File: config.mk
export PLATFORM = ihp-sg13g2
export DESIGN_NAME = lwc_stream_fifo_flat
export DESIGN_NICKNAME = d
export VERILOG_FILES = /design/src/rtl/lwc_stream_fifo_if.sv /design/src/rtl/lwc_stream_fifo.sv /design/src/flat_wrapper.sv
export SDC_FILE = /design/constraint.sdc
export NUM_CORES = 1
export LEC_CHECK = 0
export BUFFER_PORTS_ARGS = -buffer_cell sg13g2_buf_2
export CAP_MARGIN = 5
export CORE_UTILIZATION = 50
export DETAILED_ROUTE_END_ITERATION = 6
export PLACE_DENSITY = 0.64
export REMOVE_ABC_BUFFERS = 1
export SLEW_MARGIN = 5
export SYNTH_ARGS = -nofsm -noshare
export SYNTH_HDL_FRONTEND = slang
export SYNTH_SLANG_ARGS = --single-unit
export TNS_END_PERCENT = 30
File: constraint.sdc
create_clock -name clk -period 2.8 [get_ports clk]
set_input_delay 0.84 -clock clk [delete_from_list [all_inputs] [get_ports clk]]
set_output_delay 0.84 -clock clk [all_outputs]
set_load 0.01 [all_outputs]
File: src/rtl/lwc_stream_fifo_if.sv
// Stream bundle for lwc_stream_fifo: byte-wide push side, BUSW-wide word pop side.
// The FIFO uses the slave modport; the producer/consumer side uses master.
interface lwc_stream_fifo_if #(
    parameter int BUSW = 32
);
    logic [7:0]      wr_data;
    logic            wr_valid;
    logic            wr_ready;
    logic            flush;
    logic [BUSW-1:0] out_data;
    logic            out_valid;
    logic            out_ready;
    logic            out_last;

    modport slave (
        input  wr_data, wr_valid, flush, out_ready,
        output wr_ready, out_data, out_valid, out_last
    );

    modport master (
        output wr_data, wr_valid, flush, out_ready,
        input  wr_ready, out_data, out_valid, out_last
    );
endinterface

File: src/rtl/lwc_stream_fifo.sv
// Byte-in / word-out circular FIFO with flush-driven end-of-stream draining.
// Define LWC_FIFO_ZEROFILL_EN to emit a zero-padded final word instead of dropping residual bytes.
module lwc_stream_fifo #(
    parameter int BUSW  = 32,
    parameter int DEPTH = 64
) (
    input  logic                   clk,
    input  logic                   rst,
    lwc_stream_fifo_if.slave       bus,
    output logic [$clog2(DEPTH):0] level,
    output logic [15:0]            word_cnt,
    output logic                   err_residual
);
    localparam int BPW = BUSW / 8;
    localparam int PW  = $clog2(DEPTH);
    localparam int LW  = PW + 1;

    localparam logic [LW-1:0] BPW_L   = LW'(BPW);
    localparam logic [LW-1:0] DEPTH_L = LW'(DEPTH);
    localparam logic [PW-1:0] BPW_P   = PW'(BPW);

`ifdef LWC_FIFO_ZEROFILL_EN
    localparam bit ZEROFILL = 1'b1;
`else
    localparam bit ZEROFILL = 1'b0;
`endif

    typedef enum logic {
        FILL  = 1'b0,
        DRAIN = 1'b1
    } state_t;

    state_t          state, state_nxt;
    logic [PW-1:0]   head, head_nxt;
    logic [PW-1:0]   tail, tail_nxt;
    logic [LW-1:0]   level_nxt;
    logic [15:0]     cnt_nxt;
    logic            err_nxt;
    logic [7:0]      mem [DEPTH];

    logic            residual;
    logic            push;
    logic            pop;

    // Fewer than one word left while draining: padded out or dropped, depending on build.
    assign residual = (state == DRAIN) && (level != '0) && (level < BPW_L);

    assign bus.wr_ready  = !rst && (state == FILL) && (level < DEPTH_L);
    assign bus.out_valid = (level >= BPW_L) || (ZEROFILL && residual);
    assign bus.out_last  = (state == DRAIN) && ((level == BPW_L) || (ZEROFILL && residual));

    assign push = bus.wr_valid && bus.wr_ready;
    assign pop  = bus.out_valid && bus.out_ready;

    // Oldest byte lands in the top lane; lanes past the stored bytes read as zero when padding.
    always_comb begin
        bus.out_data = '0;
        for (int i = 0; i < BPW; i++) begin
            if (!ZEROFILL || (LW'(i) < level)) begin
                bus.out_data[BUSW-1-8*i -: 8] = mem[head + PW'(i)];
            end
        end
    end

    // NOTE: every variable gets its hold value first so no path through the block infers a latch.
    always_comb begin
        state_nxt = state;
        head_nxt  = head;
        tail_nxt  = tail;
        cnt_nxt   = word_cnt;
        err_nxt   = err_residual;
        level_nxt = level + LW'(push) - (pop ? BPW_L : '0);

        if (push) begin
            tail_nxt = tail + 1'b1;
        end
        if (pop) begin
            head_nxt = head + BPW_P;
            cnt_nxt  = word_cnt + 16'd1;
        end

        if (state == FILL) begin
            // Only enter DRAIN if something (including a same-cycle push) is left to drain.
            if (bus.flush && (level_nxt != '0)) begin
                state_nxt = DRAIN;
            end
        end else begin
            if (residual && !ZEROFILL) begin
                level_nxt = '0;
                head_nxt  = tail;
                err_nxt   = 1'b1;
                state_nxt = FILL;
            end else if (pop && bus.out_last) begin
                state_nxt = FILL;
                if (residual) begin
                    level_nxt = '0;
                    head_nxt  = tail;
                end
            end
        end
    end

    // NOTE: registered state uses non-blocking assignments so all flops see pre-edge values.
    always_ff @(posedge clk or posedge rst) begin
        if (rst) begin
            state        <= FILL;
            head         <= '0;
            tail         <= '0;
            level        <= '0;
            word_cnt     <= '0;
            err_residual <= 1'b0;
        end else begin
            state        <= state_nxt;
            head         <= head_nxt;
            tail         <= tail_nxt;
            level        <= level_nxt;
            word_cnt     <= cnt_nxt;
            err_residual <= err_nxt;
        end
    end

    // NOTE: storage is not reset; head, tail and level alone decide which bytes are live.
    always_ff @(posedge clk) begin
        if (push) begin
            mem[tail] <= bus.wr_data;
        end
    end
endmodule

File: src/flat_wrapper.sv
// flat-port wrapper written by rule: the top's interface ports become plain ports
module lwc_stream_fifo_flat 
#(
    parameter int BUSW  = 32,
    parameter int DEPTH = 64
)
  (clk, rst, level, word_cnt, err_residual, bus_wr_data, bus_wr_valid, bus_flush, bus_out_ready, bus_wr_ready, bus_out_data, bus_out_valid, bus_out_last);
  lwc_stream_fifo_if #(.BUSW(BUSW)) bus_i ();
  input  logic clk;
  input  logic rst;
  output logic [$clog2(DEPTH):0] level;
  output logic [15:0] word_cnt;
  output logic err_residual;
  input wire logic [$bits(bus_i.wr_data)-1:0] bus_wr_data;
  input wire logic [$bits(bus_i.wr_valid)-1:0] bus_wr_valid;
  input wire logic [$bits(bus_i.flush)-1:0] bus_flush;
  input wire logic [$bits(bus_i.out_ready)-1:0] bus_out_ready;
  output wire logic [$bits(bus_i.wr_ready)-1:0] bus_wr_ready;
  output wire logic [$bits(bus_i.out_data)-1:0] bus_out_data;
  output wire logic [$bits(bus_i.out_valid)-1:0] bus_out_valid;
  output wire logic [$bits(bus_i.out_last)-1:0] bus_out_last;
  assign bus_i.wr_data = bus_wr_data;
  assign bus_i.wr_valid = bus_wr_valid;
  assign bus_i.flush = bus_flush;
  assign bus_i.out_ready = bus_out_ready;
  assign bus_wr_ready = bus_i.wr_ready;
  assign bus_out_data = bus_i.out_data;
  assign bus_out_valid = bus_i.out_valid;
  assign bus_out_last = bus_i.out_last;
  lwc_stream_fifo #(.BUSW(BUSW), .DEPTH(DEPTH)) u_core (.clk(clk), .rst(rst), .bus(bus_i), .level(level), .word_cnt(word_cnt), .err_residual(err_residual));
endmodule
== After elaboration in Yosys (flattened, before gate mapping) ==
Memory sizes are Yosys's and may differ from the RTL's.
Cells that the tools add are included.

* Memories: 1
* RAM bits: 512
* Logic and storage cells: 45
* Register bits: 37
* Input bits: 13
* Output and inout bits: 59

{| class="wikitable"
|+ Memory list
! memory !! depth !! bits a word !! read ports !! clocked after memory_dff !! wr ports !! RTL line !! text
|-
| u_core.mem || 64 || 8 || 4 || 0 || 1 || lwc_stream_fifo.sv:39 || <nowiki>logic [7:0] mem [DEPTH];</nowiki>
|}

* Order comparisons: 3
* Equal/unequal tests: 1
* Muxes and demuxes: 12
* Bitwise operators: 1
* Add/subtract/negate cells: 8
* Reduce and logical (&&, ||, !) cells: 13

{| class="wikitable"
|+ Operator list
! kind !! count
|-
| 2-to-1 mux 6 bit || 3
|-
| adder 16 x 1 -> 16 bit, second input constant || 1
|-
| 2-to-1 mux 7 bit || 2
|-
| nonzero test 7 bit || 2
|-
| adder 6 x 1 -> 6 bit, second input constant || 2
|-
| adder 6 x 2 -> 6 bit, second input constant || 2
|-
| logical AND 1 bit || 9
|-
| adder 7 x 1 -> 7 bit || 1
|-
| equality test 7 x 3 -> 1 bit, second input constant || 1
|-
| >= comparator 7 x 3 -> 1 bit, second input constant || 1
|-
| less-than comparator 7 x 3 -> 1 bit, second input constant || 1
|-
| less-than comparator 7 bit, second input constant || 1
|-
| subtractor 7 bit || 1
|-
| adder 6 x 3 -> 6 bit, second input constant || 1
|-
| 2-to-1 mux 1 bit || 6
|-
| 2-to-1 mux 3 bit || 1
|-
| AND reduction 2 bit || 1
|-
| zero test 1 bit || 1
|-
| NOT 1 bit || 1
|}

== Longest topological paths before layout ==
Gate-level depths: netlist of the first run.

* Depth after elaboration: 10
* Gate-level depth with buffers: 12
* Gate-level depth less buffers: 7

== Worst setup path after synthesis of the first run ==
Ideal clock, no wire load.

* Path type: flip-flop to output port
* From: register u_core.head[0]
* To: output port bus_out_data[25]
* Slack: 613 ps
* Arrival: 1347 ps
* Path buffers: 6
* Stages on the path, launching flop included: 10
* Data required time: 1960 ps
* Cell sequence: dfrbpq_1 > buf_8 > buf_8 > buf_8 > buf_8 > buf_4 > buf_8 > mux4_1 > mux4_1 > mux4_1

* Cells in the longest elaborated chain, start to end: 1

{| class="wikitable"
|+ RTL lines
! what !! RTL line !! text
|-
| start, declared || lwc_stream_fifo.sv:34 || <nowiki>logic [PW-1:0] head, head_nxt;</nowiki>
|-
| start signal, assigned || lwc_stream_fifo.sv:114 || <nowiki>head <= head_nxt;</nowiki>
|-
| memory (64 x 8 bit) || n/a ||
|-
| end, declared || flat_wrapper.sv:19 || <nowiki>output wire logic [$bits(bus_i.out_data)-1:0] bus_out_data;</nowiki>
|}

Every way passes these cells.

== Worst setup path in the final report of the first run ==
* From: register u_core.head[1]
* To: output port bus_out_data[21]

* Cells in the longest elaborated chain, start to end: 2

{| class="wikitable"
|+ RTL lines
! what !! RTL line !! text
|-
| adder 6 x 1 -> 6 bit || lwc_stream_fifo.sv:60 || <nowiki>bus.out_data[BUSW-1-8*i -: 8] = mem[head + PW'(i)];</nowiki>
|-
| memory (64 x 8 bit) || n/a ||
|}

Every way passes these cells.

==> results of run 1 <==
-- layer usage --
layer | vias to the layer above | share of wire | global-route usage
Metal4 | 216 | 0.12 | 0.0295
Metal3 | 2617 | 0.45 | 0.259
Metal2 | 16700 | 0.42 | 0.354
Metal1 | 15800 | - | -
Metal5 | - | 0.017 | 0.00618
-- area by class of cell --
type | instances | area [um^2]
multi-input cells | 2552 | 38800
inverters | 60 | 343
tie cells | 512 | 3720
flip-flops and latches | 549 | 26900
clock buffers | 98 | 4420
fillers | 7285 | 59000
repair buffers | 987 | 11400
-- cell usage in the layout (no fill, tap or decap), types with 14 or more instances in the layout --
cell / count
nor3_2: 14
buf_2: 336
a22oi_1: 92
nand3_1: 65
a221oi_1: 82
nor2_1: 144
nand2_1: 239
nor2b_1: 29
a21oi_1: 175
xnor2_1: 37
nor3_1: 26
and2_1: 107
or2_1: 25
buf_16: 115
nor2_2: 16
buf_4: 100
xor2_1: 16
buf_8: 136
nand2b_1: 79
tiehi: 512
mux2_1: 684
buf_1: 398
a21oi_2: 20
inv_1: 53
a21o_1: 19
o21ai_1: 306
mux4_1: 294
dfrbpq_1: 545
-- stage by stage --
| stage | setup WS, ps | std cells | area (um^2) | utilization | power (mW) |
|---|---|---|---|---|---|
| floorplan | -12250 | 3673 | 69300 | - | 23.2 |
| finish | -418 | 4758 | 85600 | 0.592 | 41.1 |
| global route | -459 | 4758 | 85600 | 0.592 | 42.0 |
| global placement | -446 | 4575 | 78200 | 0.541 | 30.5 |
| detailed placement | -391 | 4575 | 78200 | 0.541 | 30.6 |
| CTS | -312 | 4737 | 84700 | 0.586 | 39.7 |
-- what timing repair did --
action	in CTS	in global routing
pin swaps	69	58
setup buffers	71	24
gates resized for setup	281	89
hold buffers	0	0
setup endpoints to repair	32	32
-- where the power goes --
group | switching [mW] | total [mW] | internal, mW
Sequential | 0.364 | 11.4 | 11.1
Clock | 2.58 | 7.64 | 5.05
Combinational | 10.7 | 22.1 | 11.3
-- cells by family after synthesis --
group	Yosys count
compound gates	694
xor+xnor	53
buf+inv	771
flops	549
mux	982
other cells	1
simple gates	823
-- sequential cells by signal (all words and copies together), names as in the netlist --
register	flops
u_core.state	1
u_core.err_residual	1
u_core.tail	6
u_core.mem	512
u_core.word_cnt	16
u_core.head	6
u_core.level	7
-- final timing paths --
path / endpoint / from / depth (start not counted) / slack (ps)
setup reg to reg: u_core.mem[2][2] / u_core.level[6] / 6 / 900
max in group asynchronous: u_core.tail[4] / rst / 4 / 1380
setup / recovery: bus_out_data[21] / u_core.head[1] / 12 / -420
min in group asynchronous: u_core.level[2] / rst / 2 / 860
hold reg to reg: u_core.err_residual / u_core.err_residual / 1 / 280
hold / removal: u_core.err_residual / u_core.err_residual / 1 / 280
-- cell usage after synthesis, types with 82 or more instances --
| cell | instances |
|---|---|
| buf_4 | 124 |
| mux4_1 | 294 |
| dfrbpq_1 | 549 |
| a221oi_1 | 82 |
| nand2_1 | 249 |
| buf_2 | 148 |
| and2_1 | 109 |
| a21oi_1 | 194 |
| nor2_1 | 154 |
| a22oi_1 | 92 |
| mux2_1 | 688 |
| o21ai_1 | 306 |
| buf_1 | 356 |
| buf_8 | 83 |
==> results.yml, run 1 <==
run_status:
  outcome: "finished, violations left"
  violations: "max-fanout violations, negative setup slack"
sta:
  hold_viol_final: 0
  post-route-period-util: 1.15
  tns_ps: -6940
  fin_crit_ps: 3220
  drv_fanout: 1
  max_freq_ghz: 0.311
  worst-slew-pin-transition_ps: 468
  setup_viol: 32
  whs_ps: 277
  finalClockSkew_ps: 13.6
  worst_slack_ps: -418
  slew_violations: 0
  rsz0062_at_grt: "yes"
  relSlewSlack: 0.813
drt:
  metal3WireLength_mm: 99.6
  drt_iter0_drc: 3589
  wl_metal4_mm: 26.1
  drt-pass1-iter-count: 5
  drt_drc_violations_left: 0
  wl_per_cell_um: 46.8
  wl_metal2_mm: 93.1
  vias: 35400
  vias_per_cell: 7.43
  routed_wl_mm: 222
  antenna_left: 0
synth:
  synth_compound_area_frac: 0.0952
  yosysUniqueCellTypes: 38
  synthFlopType: "dfrbpq_1"
  yosysTopAreaCellShare: 0.367
  synth.largest_area_cell: "dfrbpq_1"
  synth_mux_area_frac: 0.323
  synth-seq-cells: 549
  synth_comb_area_leader: "multiplexers"
  synthXorXnorAreaFrac: 0.0105
  ys.warnings.count: 1
  synthTopCellsByArea: "dfrbpq_1 37%, mux2_1 17%, mux4_1 15%, o21ai_1 3.8%, buf_1 3.5%"
  synth_area_um2: 73300
  avgSynthCellArea_um2: 18.9
  syn_inst: 3873
  yosys.area_share.simple: 0.0949
  yosysSeqAreaShare: 0.367
clock_network:
  tritoncts: "built"
  cts_buffers: 86
  clock-root-buffer: "buf_16"
  htree_num_levels: 4
  cts_buffer_depth: 3
  clk_pin_slew_worst_paths_ps: 30
  cts_sinks: 549
  clk_latency_ps: 350
grt:
  track_usage: 0.160
  grt_pass1_vias: 33600
  grt_start_max_net_pins: 17
  overflow: 0
  antenna_found_initial: 0
  grt_pass1_wl_mm: 305
power:
  leakagePower_nw: 4300
  irDropWorstVdd_mv: 13.2
  pwr_density_cell_nw_per_um2: 481
critical_path:
  slowest_stage: "a221oi_1"
  cp_top_family: "buffers and inverters"
  crit_path_max_fanout: 8
  worst-setup-path-type: "flip-flop to primary output"
  cp-start-kind: "flip-flop"
  max_stage_delay_ps: 310
  cp.arrival_ps: 2380
  critPathMostFrequentCell: "buf_2"
  endpoint_kind: "primary output"
  cp.required_ps: 1960
  path_cells: "buf_8 -> buf_2 -> nand2_2 -> buf_8 -> nor3_2 -> xor2_1 -> buf_4 -> nor2_1 -> a221oi_1 -> buf_2 -> o21ai_1 -> buf_2"
  worst-path-buf-inv: 6
die:
  rows: 100
  fp.dieArea_um2: 175000
  die_y_um: 418
  core-area_um2: 145000
  die_w_um: 418
  start_util: 0.507
  num_tap_cells: 0
  ioPinCount: 72
layout:
  drive_gt1_frac: 0.167
  areaGrowthSynthToFinish_pct: 16.7
  diodes: 0
  nNetsFinal: 4761
placed_design:
  place_hpwl_mm: 171
  io_buffers: 71
  gp_congestion: 0.598
min_path:
  hp-class: "flip-flop to flip-flop"
job:
  maxCapViolCount: 0
(Power assumes the default switching activity.)
==> inputs of run 2 (changes only) <==
--- a/config.mk
+++ b/config.mk
@@ -7,9 +7,11 @@
 export LEC_CHECK = 0
 export BUFFER_PORTS_ARGS = -buffer_cell sg13g2_buf_2
 export CAP_MARGIN = 5
-export CORE_UTILIZATION = 50
+export CORE_UTILIZATION = 60
+export CTS_BUF_LIST = sg13g2_buf_2
 export DETAILED_ROUTE_END_ITERATION = 6
-export PLACE_DENSITY = 0.64
+export GPL_ROUTABILITY_DRIVEN = 0
+export PLACE_DENSITY = 0.75
 export REMOVE_ABC_BUFFERS = 1
 export SLEW_MARGIN = 5
 export SYNTH_ARGS = -nofsm -noshare
==> run 2 against run 1 <==
  * The flow still finishes with violations (max-fanout violations, negative setup slack)
  * Wire length shrank 5.1%
  * Cell count increased by 1.6%
  * Final area fell by 4.5%
  * Register-to-register slack better by 50 ps
  * Utilization increased by 8.2 points
  * Critical path depth down 2
  * Flip-flop and latch count unchanged
  * Clock skew rose by 75 ps
  * Global-route usage rose by 2.0 points
  * Clock power is 53% lower
  * Critical endpoint unchanged
  * Largest cell class unchanged
==> results.yml, run 2 (synthesis gave the netlist of run 1 again) <==
run_status:
  outcome: "finished, violations left"
  violations: "max-fanout violations, negative setup slack"
sta:
  tns_ps: -22690
  setup_viol: 32
  worst-slew-pin-transition_ps: 564
  max_freq_ghz: 0.267
  worst_slack_ps: -949
  drv_fanout: 1
  rsz0062_at_grt: "yes"
  hold_viol_final: 0
  post-route-period-util: 1.34
  whs_ps: 286
  slew_violations: 0
  finalClockSkew_ps: 88.9
  fin_crit_ps: 3750
  relSlewSlack: 0.775
placed_design:
  place_hpwl_mm: 160
  io_buffers: 71
  dpl_cell_area_um2: 77400
layout:
  layout_common_cells: "684 x mux2_1, 545 x dfrbpq_1, 512 x tiehi, 478 x buf_2, 404 x buf_1"
  top_register: "u_core.mem"
  design_area_um2: 81700
  areaGrowthSynthToFinish_pct: 11.5
  drive_gt1_frac: 0.163
  diodes: 0
  utilization: 0.674
  fill_cells: 5591
  nNetsFinal: 4781
  largest_reg_flops: 512
  reg_top3: "u_core.mem: 512 flops, u_core.word_cnt: 16 flops, u_core.level: 7 flops"
  layout_commonest_cell: "mux2_1"
critical_path:
  timing.rr.start: "u_core.tail[2]"
  cp.required_ps: 1960
  timing.rr.end: "u_core.mem[28][2]"
  worst-path-buf-inv: 4
  max_stage_delay_ps: 470
  crit_path_max_fanout: 8
  rrSetupSlack_ps: 950
  worst-setup-path-type: "flip-flop to primary output"
  cp-start-kind: "flip-flop"
  rr_worst_depth: 6
  cp_top_family: "buffers and inverters"
  slowest_stage: "a221oi_1"
  path_cells: "buf_4 -> nand2_1 -> buf_4 -> nor3_2 -> xor2_1 -> nor3_2 -> a221oi_1 -> buf_2 -> o21ai_1 -> buf_2"
  cp.arrival_ps: 2910
  endpoint_kind: "primary output"
drt:
  wl_per_cell_um: 43.7
  drt_iter0_drc: 4162
  drt-pass1-iter-count: 5
  routed_wl_mm: 211
  drt_drc_violations_left: 0
  vias: 35800
  antenna_left: 0
  vias_per_cell: 7.39
clock_network:
  clk_latency_ps: 800
  htree_num_levels: 5
  clk_pin_slew_worst_paths_ps: 60
  cts_buffers: 182
  cts_sinks: 549
  clock-root-buffer: "buf_2"
  cts_buffer_depth: 4
  tritoncts: "built"
grt:
  grt_pass1_vias: 33800
  overflow: 0
  track_usage: 0.179
  grt_pass1_wl_mm: 292
  antenna_found_initial: 1
  grt_start_max_net_pins: 17
power:
  leakagePower_nw: 2990
  pwr_density_cell_nw_per_um2: 436
  irDropWorstVdd_mv: 23.4
  power_mw: 35.7
die:
  die_y_um: 385
  core-area_um2: 121000
  fp.dieArea_um2: 148000
  num_tap_cells: 0
  start_util: 0.604
  die_w_um: 385
  rows: 92
  ioPinCount: 72
min_path:
  worstHoldEndpoint: "u_core.word_cnt[15]"
  holdPathStages: 1
  min-delay-start: "u_core.word_cnt[15]"
  hp-class: "flip-flop to flip-flop"
job:
  maxCapViolCount: 0
run 2: area by class of cell:
type                       count  area [um^2]  share of cell area
timing repair buffer         911        10000               0.123
multi-input combinational   2552        38700               0.473
tie                          512         3720              0.0455
inverter                      60          341             0.00417
sequential                   549        26900               0.329
clock inverter                65          388             0.00475
clock buffer                 187         1700              0.0208
run 2: worst max path at each step:
stage | startpoint | end | slack, ps | depth (start not counted)
after global routing | u_core.head[1] | bus_out_data[21] | -1070 | 10
after floorplan | u_core.head[0] | bus_out_data[19] | -12250 | 6
after detailed placement | u_core.head[0] | bus_out_data[21] | -440 | 12
final | u_core.head[1] | bus_out_data[21] | -950 | 10
after global placement | u_core.head[2] | bus_out_data[21] | -250 | 12
after CTS | u_core.head[2] | bus_out_data[21] | -810 | 12
run 2: repair_timing:
item,in CTS,in global routing
pin swaps,40,43
resized for setup,193,128
hold buffers,0,0
setup buffers,40,27
endpoints found under the setup margin,32,32
run 2: layer usage:
metal / up-vias / wire (um) / global-route usage
Metal5: - / 4270 / 0.00868
Metal4: 248 / 28900 / 0.0420
Metal3: 2932 / 92900 / 0.289
Metal2: 16700 / 85000 / 0.389
Metal1: 15800 / - / -
run 2: through the flow:
step,worst slack [ps],cells
4_1_cts,-812,4815
3_5_place_dp,-443,4526
3_3_place_gp,-253,4524
5_1_grt,-1070,4836
2_1_floorplan,-12250,3673
6_report,-949,4836
run 2: power breakdown:
group	internal [mW]	switching [mW]	total, mW
combinational	10.4	10.3	20.7
sequential	11.0	0.330	11.3
clock	1.40	2.18	3.58
total	22.8	12.8	35.7
==> inputs of run 3 (changes only) <==
--- a/config.mk
+++ b/config.mk
@@ -7,12 +7,14 @@
 export LEC_CHECK = 0
 export BUFFER_PORTS_ARGS = -buffer_cell sg13g2_buf_2
 export CAP_MARGIN = 5
+export CORE_ASPECT_RATIO = 1.5
 export CORE_UTILIZATION = 60
 export CTS_BUF_LIST = sg13g2_buf_2
 export DETAILED_ROUTE_END_ITERATION = 6
 export GPL_ROUTABILITY_DRIVEN = 0
 export PLACE_DENSITY = 0.75
 export REMOVE_ABC_BUFFERS = 1
+export SETUP_SLACK_MARGIN = 0.05
 export SLEW_MARGIN = 5
 export SYNTH_ARGS = -nofsm -noshare
 export SYNTH_HDL_FRONTEND = slang
==> run 3 against run 2 <==
  * The run still ends with max-fanout violations, negative setup slack unresolved
  * Non-clock buffer count is 14 lower
  * Maximum frequency is 5.6% higher
  * Hold slack better by 3.3 ps
  * Count of clock-buffer cells in the layout is 10 lower
  * Combinational power hardly changed
  * Wire length is 0.20% higher
  * Total power is 0.88% lower
  * Sequential power hardly changed
  * Flip-flop and latch count stayed put
  * Sequential share of layout area is 0.16 points higher
==> results.yml, run 3 (synthesis gave the netlist of run 1 again) <==
run_status:
  outcome: "finished, violations left"
  violations: "max-fanout violations, negative setup slack"
critical_path:
  path_cells: "buf_2 -> buf_8 -> nand3_1 -> xnor2_1 -> buf_8 -> mux4_1 -> a221oi_1 -> buf_2 -> nor3_2 -> buf_2 -> a21o_1 -> buf_2"
  max_stage_delay_ps: 330
  slowest_stage: "a221oi_1"
  cp.arrival_ps: 2710
  endpoint_kind: "primary output"
  crit_path_max_fanout: 6
  worst-setup-path-type: "flip-flop to primary output"
  critPathMostFrequentCell: "buf_2"
  cp-start-kind: "flip-flop"
  cp.required_ps: 1960
die:
  die_y_um: 463
  core-area_um2: 121000
  start_util: 0.607
  die_w_um: 320
  rows: 112
  fp.dieArea_um2: 148000
  num_tap_cells: 0
  ioPinCount: 72
sta:
  rsz0062_at_grt: "yes"
  drv_fanout: 1
  worst_slack_ps: -749
  max_freq_ghz: 0.282
  slew_violations: 0
  hold_viol_final: 0
  fin_crit_ps: 3550
  setup_viol: 32
  worst-slew-pin-transition_ps: 498
  post-route-period-util: 1.27
  relSlewSlack: 0.801
  finalClockSkew_ps: 58.9
drt:
  routed.top_layer: "Metal5"
  metal3WireLength_mm: 81.2
  antenna_left: 0
  wl_metal2_mm: 89.8
  vias_per_cell: 7.46
  drt_iter0_drc: 4331
  routed_wl_mm: 212
  drt_drc_violations_left: 0
  wl_per_cell_um: 44.1
  wl_metal4_mm: 39.0
  drt-pass1-iter-count: 5
  vias: 35800
clock_network:
  clock-root-buffer: "buf_2"
  clk_latency_ps: 730
  cts_sinks: 549
  cts_buffer_depth: 4
  clk_pin_slew_worst_paths_ps: 60
  cts_buffers: 169
  tritoncts: "built"
  htree_num_levels: 5
placed_design:
  place_hpwl_mm: 164
  placed_cells: 4506
  place_ws_ps: -228
  io_buffers: 71
  dpl_cell_area_um2: 77400
grt:
  grt_pass1_vias: 33300
  grt_pass1_wl_mm: 292
  grt_start_max_net_pins: 17
  antenna_found_initial: 1
  track_usage: 0.180
  overflow: 0
power:
  leakagePower_nw: 2950
  power_mw: 35.3
  pwr_density_cell_nw_per_um2: 434
  irDropWorstVdd_mv: 19.1
layout:
  design_area_um2: 81400
  areaGrowthSynthToFinish_pct: 11.0
  utilization: 0.674
  layout_commonest_cell: "mux2_1"
  largest_reg_flops: 512
  stdcell_count: 4796
  nNetsFinal: 4754
  layout_common_cells: "686 x mux2_1, 545 x dfrbpq_1, 512 x tiehi, 500 x buf_2, 380 x buf_1"
  reg_top3: "u_core.mem: 512 flops, u_core.word_cnt: 16 flops, u_core.level: 7 flops"
  top_register: "u_core.mem"
  drive_gt1_frac: 0.163
  diodes: 0
job:
  maxCapViolCount: 0
min_path:
  hp-class: "flip-flop to flip-flop"
-- run 3: cell types whose count changed in the layout (fill, tap and decap cells not counted), sizes merged --
cell / change
buf: -24
inv: -16
-- run 3: repair_timing --
action                     4_1_cts  5_1_grt
gates cloned                     0        0
resized for setup              154      132
hold endpoints to repair         0        0
hold buffers                     0        0
setup endpoints to repair       32       32
pin swaps                       27       47
setup buffers                   37       34
-- run 3: stage by stage --
| stage | hold WS [ps] | setup TNS, ps |
|---|---|---|
| after floorplan | 286 | -388890 |
| after global placement | 274 | -752 |
| after detailed placement | 278 | -941 |
| after CTS | 294 | -18360 |
| after global routing | 233 | -24810 |
| final | 289 | -19230 |
-- run 3: layout make-up --
| cell class | count | area [um^2] |
|---|---|---|
| inverter | 60 | 339 |
| sequential | 549 | 26900 |
| fill | 5610 | 39300 |
| clock inverter | 49 | 294 |
| tie | 512 | 3720 |
| clock buffer | 177 | 1610 |
| timing repair buffer | 897 | 9810 |
| multi-input combinational | 2552 | 38700 |
-- run 3: path summary, 6_finish.rpt --
kind                                startpoint                  end  slack (ps)  cells after the start
min in group asynchronous                  rst   u_core.word_cnt[0]         460                      2
min                        u_core.word_cnt[15]  u_core.word_cnt[15]         290                      1
max reg2reg                    u_core.level[6]     u_core.mem[2][0]         850                      6
max                             u_core.head[0]     bus_out_data[22]        -750                     12
max in group asynchronous                  rst       u_core.tail[5]        1780                      4
min reg2reg                u_core.word_cnt[15]  u_core.word_cnt[15]         290                      1
-- run 3: where the power goes --
part	internal, mW	switching [mW]	total, mW
Sequential	11.0	0.322	11.3
Clock	1.31	2.11	3.42
Combinational	10.4	10.2	20.6
-- run 3: worst max-delay path, delay by kind of cell (launching register included) --
family	cells	cell delay [ps]
AOI/OAI and AO/OA	2	470
muxes	1	290
and+or+nand+nor	2	160
buffers and inverters	6	680
DFF	1	240
xor gates and xnor gates	1	170
-- run 3: metal layers --
metal   up-vias  GRT usage
Metal3     3167      0.247
Metal4      135     0.0782
Metal5        -    0.00239
Metal2    16700      0.418
Metal1    15800          -
